**config.mk**
```make
export PLATFORM = ihp-sg13g2
export DESIGN_NAME = serial_frame_rx
export DESIGN_NICKNAME = d
export VERILOG_FILES = /design/src/rtl/serial_frame_rx.sv
export SDC_FILE = /design/constraint.sdc
export NUM_CORES = 1
export LEC_CHECK = 0
export ABC_AREA = 0
export BUFFER_PORTS_ARGS = -buffer_cell sg13g2_buf_2
export CAP_MARGIN = 30
export CORE_AREA = 18 18 114 93
export CTS_CLUSTER_DIAMETER = 200
export DETAILED_ROUTE_END_ITERATION = 10
export DIE_AREA = 0 0 132 111
export HOLD_SLACK_MARGIN = 0.02
export PLACE_DENSITY_LB_ADDON = 0.2
export REMOVE_ABC_BUFFERS = 1
export SLEW_MARGIN = 20
export SYNTH_ARGS = -nofsm -noshare
export SYNTH_HDL_FRONTEND = slang
export SYNTH_SLANG_ARGS = --single-unit
```
**constraint.sdc**
```tcl
create_clock -name clk -period 1.51 [get_ports clk]
set_input_delay 0.151 -clock clk [delete_from_list [all_inputs] [get_ports clk]]
set_output_delay 0.151 -clock clk [all_outputs]
set_load 0.005 [all_outputs]
```
**src/rtl/serial_frame_rx.sv**
```systemverilog
// Serial frame receiver: start bit, DATA_W data bits LSB-first, optional
// even-parity bit and stop bit, decoded from a line that idles high. The
// received byte is presented on a valid/ready output with sticky overrun
// and single-cycle frame/parity error pulses.
module serial_frame_rx #(
  parameter int CLKS_PER_BIT = 4,
  parameter int DATA_W       = 8,
  parameter int PARITY_EN    = 1
) (
  input  logic              clk,
  input  logic              rst_n,
  input  logic              ena,
  input  logic              s_in,
  input  logic              rx_ready,
  output logic [DATA_W-1:0] rx_data,
  output logic              rx_valid,
  output logic              overrun,
  output logic              frame_err,
  output logic              parity_err
);

  localparam int CW = $clog2(CLKS_PER_BIT);
  localparam int BW = $clog2(DATA_W + 1);

  localparam logic [CW-1:0] HALF_M1 = CW'(CLKS_PER_BIT / 2 - 1);
  localparam logic [CW-1:0] FULL_M1 = CW'(CLKS_PER_BIT - 1);
  localparam logic [BW-1:0] LAST_BIT = BW'(DATA_W - 1);

  localparam logic [2:0] S_IDLE   = 3'd0;
  localparam logic [2:0] S_START  = 3'd1;
  localparam logic [2:0] S_DATA   = 3'd2;
  localparam logic [2:0] S_PARITY = 3'd3;
  localparam logic [2:0] S_STOP   = 3'd4;

  logic              r_sync1;
  logic              r_sync2;
  logic [2:0]        r_state;
  logic [CW-1:0]     r_clk_cnt;
  logic [BW-1:0]     r_bit_cnt;
  logic [DATA_W-1:0] r_shift;
  logic              r_par;

  logic w_s_sync;
  logic w_tick;
  logic w_stop_done;
  logic w_par_ok;
  logic w_good;
  logic w_hs;
  logic w_load;

  assign w_s_sync = r_sync2;

  // Two-flop synchronizer on the serial line; resets to the idle level and
  // freezes with ena so a paused frame resumes with the same history.
  always_ff @(posedge clk) begin
    if (!rst_n) begin
      r_sync1 <= 1'b1;
      r_sync2 <= 1'b1;
    end else if (ena) begin
      r_sync1 <= s_in;
      r_sync2 <= r_sync1;
    end
  end

  // Sample strobe, frame completion and handshake decisions.
  always_comb begin
    w_tick      = 1'b0;
    w_stop_done = 1'b0;
    w_par_ok    = 1'b1;
    w_good      = 1'b0;
    w_hs        = 1'b0;
    w_load      = 1'b0;
    // START waits half a bit to land mid-bit; later states wait a full bit.
    if (r_state == S_START) w_tick = (r_clk_cnt == HALF_M1);
    else                    w_tick = (r_clk_cnt == FULL_M1);
    w_stop_done = ena && (r_state == S_STOP) && w_tick;
    // r_par holds XOR of data bits and parity bit; even parity means zero.
    if (PARITY_EN != 0) w_par_ok = ~r_par;
    w_good = w_stop_done && w_s_sync && w_par_ok;
    w_hs   = ena && rx_valid && rx_ready;
    // A good frame may load if the slot is empty or is being drained now.
    w_load = w_good && (!rx_valid || w_hs);
  end

  // Receive FSM with bit-time counter, data shift buffer and parity accumulator.
  always_ff @(posedge clk) begin
    if (!rst_n) begin
      r_state   <= S_IDLE;
      r_clk_cnt <= '0;
      r_bit_cnt <= '0;
      r_shift   <= '0;
      r_par     <= 1'b0;
    end else if (ena) begin
      case (r_state)
        S_IDLE: begin
          if (!w_s_sync) begin
            r_state   <= S_START;
            r_clk_cnt <= '0;
          end
        end
        S_START: begin
          if (w_tick) begin
            r_clk_cnt <= '0;
            // A start bit that has gone high again by mid-bit is a glitch.
            if (w_s_sync) begin
              r_state <= S_IDLE;
            end else begin
              r_state   <= S_DATA;
              r_bit_cnt <= '0;
              r_par     <= 1'b0;
            end
          end else begin
            r_clk_cnt <= r_clk_cnt + CW'(1);
          end
        end
        S_DATA: begin
          if (w_tick) begin
            r_clk_cnt <= '0;
            // Shift in at the MSB so the first bit ends up at bit0.
            r_shift   <= {w_s_sync, r_shift[DATA_W-1:1]};
            r_par     <= r_par ^ w_s_sync;
            if (r_bit_cnt == LAST_BIT) begin
              r_bit_cnt <= '0;
              r_state   <= (PARITY_EN != 0) ? S_PARITY : S_STOP;
            end else begin
              r_bit_cnt <= r_bit_cnt + BW'(1);
            end
          end else begin
            r_clk_cnt <= r_clk_cnt + CW'(1);
          end
        end
        S_PARITY: begin
          if (w_tick) begin
            r_clk_cnt <= '0;
            r_par     <= r_par ^ w_s_sync;
            r_state   <= S_STOP;
          end else begin
            r_clk_cnt <= r_clk_cnt + CW'(1);
          end
        end
        S_STOP: begin
          if (w_tick) begin
            r_clk_cnt <= '0;
            r_state   <= S_IDLE;
          end else begin
            r_clk_cnt <= r_clk_cnt + CW'(1);
          end
        end
        default: begin
          r_state   <= S_IDLE;
          r_clk_cnt <= '0;
        end
      endcase
    end
  end

  // Output holding register, sticky overrun and error pulses.
  always_ff @(posedge clk) begin
    if (!rst_n) begin
      rx_data    <= '0;
      rx_valid   <= 1'b0;
      overrun    <= 1'b0;
      frame_err  <= 1'b0;
      parity_err <= 1'b0;
    end else begin
      // Pulses drop every cycle, including while ena is low.
      frame_err  <= 1'b0;
      parity_err <= 1'b0;
      if (ena) begin
        frame_err  <= w_stop_done && !w_s_sync;
        parity_err <= w_stop_done && w_s_sync && !w_par_ok;
        if (w_load) begin
          rx_data  <= r_shift;
          rx_valid <= 1'b1;
        end else if (w_hs) begin
          rx_valid <= 1'b0;
        end
        // A good frame with nowhere to go is dropped and flagged.
        if (w_good && !w_load) overrun <= 1'b1;
        else if (w_hs)         overrun <= 1'b0;
      end
    end
  end

endmodule

```
After elaboration in Yosys (flattened, before gate mapping)
Index checks and enable logic that the tools add are counted.
- bits in registers: 32
- input port bits: 5
- output and inout port bits: 12
- word-level logic and storage cells: 85
- $add $sub $neg: 2
- eq/ne operators: 15
- multiplexer cells: 24
- bitwise gates (word level): 2
- reductions and logical operators: 30
- operators with widths (kind ; number):
    $mux W3 ; 6
    $mux W4 ; 4
    $pmux W3 S5 ; 1
    $ne A2 B2 Y1 const B ; 7
    $logic_and A1 B1 Y1 ; 10
    $reduce_and A2 Y1 ; 5
    $reduce_and A5 Y1 ; 2
    $pmux W4 S2 ; 1
    $reduce_bool A2 Y1 ; 4
    $mux W1 ; 7
    $reduce_and A7 Y1 ; 1
    $eq A3 B2 Y1 const B ; 2
    $mux W2 ; 3
    $add A4 B1 Y4 const B ; 1
    $eq A4 B3 Y1 const B ; 1
    $pmux W2 S2 ; 1
    $reduce_or A4 Y1 ; 1
    $eq A3 B1 Y1 const B ; 1
    $eq A3 B3 Y1 const B ; 1
    $logic_not A1 Y1 ; 3
    $logic_not A3 Y1 ; 1
    $reduce_and A3 Y1 ; 1
    $add A2 B1 Y2 const B ; 1
    $eq A2 B1 Y1 const B ; 1
    7 further kinds ; 7

Longest topological paths before layout
Gate-level depths: netlist of the first run.
- depth after elaboration: 10
- gate-level depth with buffers: 7
- depth with buffers taken out: 5

Worst setup path after synthesis of the first run
Ideal clock, no wire load.
- path type: reg2reg
- from: register r_clk_cnt[0]
- to: register rx_data[0]
- setup time: 0.117 ns
- arrival time: 0.953 ns
- data required time: 1.393 ns
- path slack: 0.440 ns
- cell stages (with the launch flop): 7
- buffers on the path: 1
- clock period less this slack: 1.070 ns
- cells stage by stage: dfrbpq_1 and3_2 nand4_1 nand2b_1 buf_4 mux2_1 and2_1
- cells in the longest elaborated chain, start to end: 7
- elaborated cells between the ends (all ways): 8
- those cells by class: 2 x eq/ne; 1 x mux; 5 x reduce/logical
- RTL lines (element ; RTL line ; text):
    from (decl) ; 38 ; logic [CW-1:0] r_clk_cnt;
    from (signal assigned) ; 113 ; r_clk_cnt <= r_clk_cnt + CW'(1);
    from (signal assigned) ; 129 ; r_clk_cnt <= r_clk_cnt + CW'(1);
    from (signal assigned) ; 138 ; r_clk_cnt <= r_clk_cnt + CW'(1);
    $eq A2 B2 Y1 or $eq A2 B1 Y1 (tied branches) ; 75, 74 ;
    $mux W1 (*) ; 74 ; if (r_state == S_START) w_tick = (r_clk_cnt == HALF_M1);
    $logic_and A1 B1 Y1 (*) ; 76 ; w_stop_done = ena && (r_state == S_STOP) && w_tick;
    $logic_and A1 B1 Y1 (*) (2 in a row) ; 79 ; w_good = w_stop_done && w_s_sync && w_par_ok;
    $logic_and A1 B1 Y1 (*) ; 82 ; w_load = w_good && (!rx_valid || w_hs);
    $reduce_and A2 Y1 (no source line) (*) ; - ;
    to (signal assigned) ; 173 ; rx_data <= r_shift;
    to (decl) ; 15 ; output logic [DATA_W-1:0] rx_data,
Mark *: on every way between the ends. The rest lies on a longest branch, timed or not.
A chain may end at the register's enable or synchronous reset.

Worst setup path after layout of the first run
- from: register r_clk_cnt[1]
- to: register rx_data[6]
The elaborated chain is that of the path after synthesis.

==> metrics.log, run 1 <==
INFO  metric status = completed
INFO  metric unrepaired_setup_endpoints_after_global_routing = false
INFO  metric syn-instance-count = 180
INFO  metric cts_setup_buffers = 0
INFO  metric cts_resized = 0
INFO  metric ctsLongestPathBuffers = 2
INFO  metric ctsHoldBuffers = 0
INFO  metric drive_above_1_share = 12.5%
INFO  metric crit-reg2reg-capture = rx_data[6]
INFO  metric p_comb_share = 4.4%
INFO  metric place_hpwl = 3.61 mm
INFO  metric worstHoldPathType = input pin to flip-flop
INFO  metric grt_overflow_total = 0
INFO  metric p_seq_share = 70.8%
INFO  metric top_layer = Metal4
INFO  metric chip_height = 111 um
INFO  metric ys_seq_elements = 32
INFO  metric floorplan.die.width = 132 um
INFO  metric diodes = 0
INFO  metric route.detailed.drc = 0
INFO  metric floorplan.io_pins = 17
INFO  metric layout_common_cells = 32 x sg13g2_dfrbpq_1, 32 x sg13g2_tiehi, 22 x sg13g2_nand2_1
INFO  metric clock_latency = 0.23 ns
INFO  metric core-area = 6860 um2
INFO  metric wl_per_cell = 19.7 um
INFO  metric cp.required = 1.62 ns
INFO  metric route.final.wire_length = 4.72 mm
INFO  metric layout.nets = 247
INFO  metric distinct_cell_type_count_after_synthesis = 28
INFO  metric clock-sinks = 32
INFO  metric worstRegToRegCells = 6
INFO  metric detailroute.wirelength.metal4 = 112 um
INFO  metric maxcap_violations = 0
INFO  metric power.density = 465 nW/um2
INFO  metric report.final.hold_viol_count = 0
INFO  metric timing.fmax = 0.757 GHz
INFO  metric place_area = 3380 um2
INFO  metric synth_sequential_area_ratio = 52.1%
INFO  metric synthDominantCellAreaShare = 52.1%
INFO  metric layout_setup_ws = 0.189 ns
INFO  metric routedLengthmetal2 = 2.36 mm
INFO  metric die_area = 14700 um2
INFO  metric fin_util = 51.2%
INFO  metric number_of_global_route_vias_before_repair = 1386
INFO  metric leakage = 222 nW
INFO  metric startpoint_type = flip-flop
INFO  metric synthesis.area_per_instance = 16.7 um2
INFO  metric timing_worst_slew_pin_value = 0.234 ns
INFO  metric detailroute.via_count = 1310
INFO  metric final_max_slew_viol_count = 0
INFO  metric crit_path_max_fanout = 8
INFO  metric worst_slew_margin_rel = 90.7%
INFO  metric ys.warnings.count = 1
INFO  metric maximum_number_of_pins_on_one_net_before_global_route_repair = 9
INFO  metric post_synth_main_area_contributors = sg13g2_dfrbpq_1 52%, sg13g2_mux2_1 7.2%, sg13g2_a21oi_1 5.4%
INFO  metric worstSetupEndpointType = flip-flop
INFO  metric clockRootBuffer = sg13g2_buf_4
INFO  metric tns = 0 ns
INFO  metric well_tap_count = 0
INFO  metric fin_hold_ws = 0.125 ns
INFO  metric min_delay_worst_endpoint = r_sync1
INFO  metric hold_depth = 3
INFO  metric cell_area_after_synthesis = 3010 um2
INFO  metric r2r_setup_slack = 0.19 ns
INFO  metric p_int = 1.39 mW
INFO  metric routed-wl-metal3 = 2.24 mm
INFO  metric irDropWorstVdd = 5340 uV
INFO  metric nFillCells = 401
INFO  metric hold_path.startpoint = s_in
INFO  metric final_worst_clock_skew = 0.00514 ns
INFO  metric dp_worst_setup_slack = 0.185 ns
INFO  metric clock_pin_slew_of_the_registers_on_the_worst_case_setup_and_hold_paths = 0.04 ns
INFO  metric numCtsBuffers = 9
INFO  metric antenna_found_initial = 0
INFO  metric clockPowerShare = 24.8%
INFO  metric setup_viol_count_final = 0
INFO  metric grt_pass1_wl = 7.97 mm
INFO  metric gp_congestion = 0.490
INFO  metric power.net_switching = 0.240 mW
INFO  metric antenna_violating_nets_post_route = 0
INFO  metric drt-pass1-iter-count = 4
INFO  metric switching_share = 14.7%
INFO  metric fp-row-count = 19
INFO  metric final.min_clock_period = 1.32 ns
INFO  metric start_util = 43.9%
INFO  metric pins_over_their_fanout_limit = 0
INFO  metric synth_area_leader_cell = sg13g2_dfrbpq_1
INFO  metric ctsHtreeMaxLevel = 3
INFO  metric crit-reg2reg-launch = r_clk_cnt[1]
INFO  metric cp_data_arrival_time = 1.43 ns
INFO  metric tritoncts_clock_tree = done
INFO  metric worst-setup-path-type = flip-flop to flip-flop
INFO  metric syn2layout_area_growth = 16.8%
INFO  metric port_buffers = 16
INFO  metric routed_vias_inst = 5.46
INFO  metric grt_usage = 5.13%
INFO  metric share_of_the_clock_period_used_by_the_worst_path = 87.5%
INFO  metric first_iter_violations = 112
INFO  metric postLayoutCellArea = 3510 um2
[cell usage after synthesis]
master and count:
sg13g2_and2_1 13, sg13g2_and3_1 2, sg13g2_nand4_1 6, sg13g2_a21o_1 1, sg13g2_nand3b_1 2, sg13g2_buf_1 4, sg13g2_nand2b_1 3, sg13g2_nor3_1 4
sg13g2_and3_2 1, sg13g2_nand2_2 1, sg13g2_or2_1 2, sg13g2_a21oi_1 18, sg13g2_inv_1 9, sg13g2_tiehi 1, sg13g2_nand3_1 14, sg13g2_nand2_1 22
sg13g2_nor2b_2 1, sg13g2_nor2_1 10, sg13g2_buf_8 1, sg13g2_a21oi_2 1, sg13g2_buf_2 4, sg13g2_buf_4 1, sg13g2_mux2_1 12, sg13g2_dfrbpq_1 32
sg13g2_nor2b_1 4, sg13g2_nor4_1 2, sg13g2_o21ai_1 5, sg13g2_a221oi_1 4
[layout make-up]
| type | count | area (um2) | share of cell area (%) |
|---|---|---|---|
| sequential | 32 | 1570 | 44.6 |
| multi-input combinational | 128 | 1280 | 36.4 |
| timing repair buffer | 30 | 254 | 7.23 |
| tie | 32 | 232 | 6.61 |
| clock buffer | 9 | 131 | 3.72 |
| inverter | 9 | 49.0 | 1.39 |
[worst max-delay path by stage]
stage,start,slack [ns],end,cells past startpoint
after detailed placement,ena,0.18,rx_data[5],7
after floorplan,r_clk_cnt[0],0.26,rx_data[0],5
after global routing,r_state[0],0.09,r_bit_cnt[2],6
after global placement,ena,0.22,rx_data[6],7
after CTS,r_clk_cnt[1],0.17,rx_data[6],6
final,r_clk_cnt[1],0.19,rx_data[6],6
[sequential cells by signal (all words and copies together) (netlist names)]
name	flops
rx_valid	1
frame_err	1
r_state	3
r_bit_cnt	4
r_sync2	1
parity_err	1
r_par	1
r_clk_cnt	2
overrun	1
r_shift	8
rx_data	8
r_sync1	1
[per-layer routing]
metal	vias to the layer above	global-route usage (%)
Metal3	15	8.49
Metal2	560	12.2
Metal4	0	0.327
Metal1	735	-
Metal5	-	0
[cells by family after synthesis]
logic type	Yosys count	synth area share (%)
and+or+nand+nor	87	25.6
AOI/OAI and AO/OA	29	9.77
other	1	0.241
DFF	32	52.1
muxes	12	7.24
buffers and inverters	19	5.07
[worst max-delay path: stages, from the launching register on]
cell,delay (ns)
sg13g2_dfrbpq_1,0.24
sg13g2_and3_2,0.21
sg13g2_nand4_1,0.18
sg13g2_nand2b_1,0.12
sg13g2_buf_1,0.18
sg13g2_mux2_1,0.17
sg13g2_and2_1,0.09
[power groups by stage]
stage	sequential, mW	combinational, mW	clock, mW
after floorplan	1.17	0.0435	0
after global placement	1.17	0.0709	0
after detailed placement	1.17	0.0709	0
after CTS	1.16	0.0710	0.420
after global routing	1.16	0.0819	0.458
final	1.16	0.0724	0.405
[through the flow]
step | power, mW | instances
final | 1.63 | 240
after global routing | 1.70 | 240
after CTS | 1.65 | 240
after detailed placement | 1.24 | 231
after global placement | 1.24 | 231
after floorplan | 1.21 | 201
(Power assumes the default switching activity.)
==> run 2: changes to the inputs <==
MAX_ROUTING_LAYER = Metal4   (was unset)
==> metrics.log, run 2 (synthesized netlist as in run 1, its figures left out) <==
INFO  metric route.final.wire_length = 4.73 mm (was 4.72 mm)
INFO  metric layout_setup_ws = 0.179 ns (was 0.189 ns)
INFO  metric ctsHtreeMaxLevel = 3 (unchanged)
INFO  metric floorplan.io_pins = 17 (unchanged)
INFO  metric clockRootBuffer = sg13g2_buf_4 (unchanged)
INFO  metric worstHoldPathType = input pin to flip-flop (unchanged)
INFO  metric fp-row-count = 19 (unchanged)
INFO  metric diodes = 0 (unchanged)
INFO  metric worst_slew_margin_rel = 91.1% (was 90.7%)
INFO  metric unrepaired_setup_endpoints_after_global_routing = false (unchanged)
INFO  metric tns = 0 ns (unchanged)
INFO  metric worst_path_dominant_cell_family = simple AND/OR/NAND/NOR gates (unchanged)
INFO  metric cts_setup_buffers = 0 (unchanged)
INFO  metric layout_top_registers = r_shift x8, rx_data x8, r_bit_cnt x4 (unchanged)
INFO  metric floorplan.die.width = 132 um (unchanged)
INFO  metric route.detailed.drc = 0 (unchanged)
INFO  metric worst-setup-path-type = flip-flop to flip-flop (unchanged)
INFO  metric startpoint_type = flip-flop (unchanged)
INFO  metric share_of_the_clock_period_used_by_the_worst_path = 88.2% (was 87.5%)
INFO  metric start_util = 43.9% (unchanged)
INFO  metric cp.required = 1.62 ns (about the same)
INFO  metric clock-sinks = 32 (unchanged)
INFO  metric cts_resized = 0 (unchanged)
INFO  metric worstPathCellList = and3_2 -> nand4_1 -> nand2b_1 -> buf_1 -> mux2_1 -> and2_1 (unchanged)
INFO  metric layout_common_cells = 32 x sg13g2_dfrbpq_1, 32 x sg13g2_tiehi, 22 x sg13g2_nand2_1 (unchanged)
INFO  metric final_max_slew_viol_count = 0 (unchanged)
INFO  metric grt_usage = 7.13% (was 5.13%)
INFO  metric pins_over_their_fanout_limit = 0 (unchanged)
INFO  metric timing_worst_slew_pin_value = 0.224 ns (was 0.234 ns)
INFO  metric final.min_clock_period = 1.33 ns (was 1.32 ns)
INFO  metric cpPeakStageDelay = 0.24 ns (about the same)
INFO  metric core-area = 6860 um2 (unchanged)
INFO  metric well_tap_count = 0 (unchanged)
INFO  metric leakage = 222 nW (unchanged)
INFO  metric report.final.hold_viol_count = 0 (unchanged)
INFO  metric place.detailed.instances = 231 (unchanged)
INFO  metric port_buffers = 16 (unchanged)
INFO  metric ctsLongestPathBuffers = 2 (unchanged)
INFO  metric place_hpwl = 3.61 mm (unchanged)
INFO  metric slowest_stage = sg13g2_dfrbpq_1 (unchanged)
INFO  metric crit_path_max_fanout = 8 (unchanged)
INFO  metric worstSetupEndpointType = flip-flop (unchanged)
INFO  metric layout.nets = 247 (unchanged)
INFO  metric stdcell_count = 240 (unchanged)
INFO  metric first_iter_violations = 156 (was 112)
INFO  metric grt_overflow_total = 0 (unchanged)
INFO  metric die_area = 14700 um2 (unchanged)
INFO  metric maxcap_violations = 0 (unchanged)
INFO  metric setup_viol_count_final = 0 (unchanged)
INFO  metric antenna_violating_nets_post_route = 0 (unchanged)
INFO  metric grt_pass1_wl = 7.95 mm (was 7.97 mm)
INFO  metric final_worst_clock_skew = 0.00508 ns (was 0.00514 ns)
INFO  metric ctsHoldBuffers = 0 (unchanged)
INFO  metric nFillCells = 401 (unchanged)
INFO  metric final-seq-area = 1570 um2 (unchanged)
INFO  metric gp_congestion = 0.612 (was 0.490)
INFO  metric chip_height = 111 um (unchanged)
INFO  metric wl_per_cell = 19.7 um (about the same)
INFO  metric tritoncts_clock_tree = done (unchanged)
INFO  metric cp_data_arrival_time = 1.44 ns (was 1.43 ns)
INFO  metric detailroute.via_count = 1311 (was 1310)
INFO  metric status = completed (unchanged)
INFO  metric clock_pin_slew_of_the_registers_on_the_worst_case_setup_and_hold_paths = 0.04 ns (about the same)
INFO  metric routed_vias_inst = 5.46 (about the same)
INFO  metric dp_worst_setup_slack = 0.185 ns (unchanged)
INFO  metric number_of_global_route_vias_before_repair = 1386 (unchanged)
INFO  metric numCtsBuffers = 9 (unchanged)
INFO  metric drive_above_1_share = 12.5% (unchanged)
INFO  metric timing.fmax = 0.751 GHz (was 0.757 GHz)
INFO  metric irDropWorstVdd = 5300 uV (was 5340 uV)
INFO  metric drt-pass1-iter-count = 4 (unchanged)
INFO  metric syn2layout_area_growth = 16.8% (unchanged)
INFO  metric crit_buf_inv = 1 (unchanged)
INFO  metric power.density = 465 nW/um2 (about the same)
INFO  metric maximum_number_of_pins_on_one_net_before_global_route_repair = 9 (unchanged)
INFO  metric clock_latency = 0.23 ns (about the same)
INFO  metric multi_input_area = 1280 um2 (unchanged)
INFO  metric antenna_found_initial = 0 (unchanged)
## run 2: worst register-to-register path, stage by stage, from the launching register on
cell	delay [ns]
sg13g2_dfrbpq_1	0.24
sg13g2_and3_2	0.21
sg13g2_nand4_1	0.19
sg13g2_nand2b_1	0.12
sg13g2_buf_1	0.18
sg13g2_mux2_1	0.17
sg13g2_and2_1	0.09
## run 2: cell type report
| cell class | instances | share of cell area [%] |
|---|---|---|
| clock buffer | 9 | 3.72 |
| inverter | 9 | 1.39 |
| multi-input combinational | 128 | 36.4 |
| sequential | 32 | 44.6 |
| tie | 32 | 6.61 |
| timing repair buffer | 30 | 7.23 |
## run 2: metal layers
layer,routed length [um],track usage (%),vias up
Metal5,0,-,-
Metal4,93,0.262,0
Metal3,2230,8.11,14
Metal2,2410,12.7,563
Metal1,-,-,734
## run 2: path summary, 6_finish.rpt
path	to	cells past startpoint	from	slack, ns
max	rx_data[6]	6	r_clk_cnt[1]	0.18
min	r_sync1	3	s_in	0.12
min reg2reg	r_bit_cnt[3]	2	r_bit_cnt[3]	0.28
max reg2reg	rx_data[6]	6	r_clk_cnt[1]	0.18
## run 2: per-stage QoR
step	utilization (%)	hold slack [ns]	area (um2)	total power, mW
final	51.2	0.121	3510	1.64
after floorplan	-	0.232	3130	1.21
after global placement	49.3	0.271	3380	1.24
after CTS	51.2	0.115	3510	1.65
after global routing	51.2	0.115	3510	1.69
after detailed placement	49.3	0.274	3380	1.24
## run 2: where the power goes
group	internal [mW]	switching, mW
logic	0.0245	0.0475
clock network	0.217	0.191
registers	1.15	0.00466
total	1.39	0.243
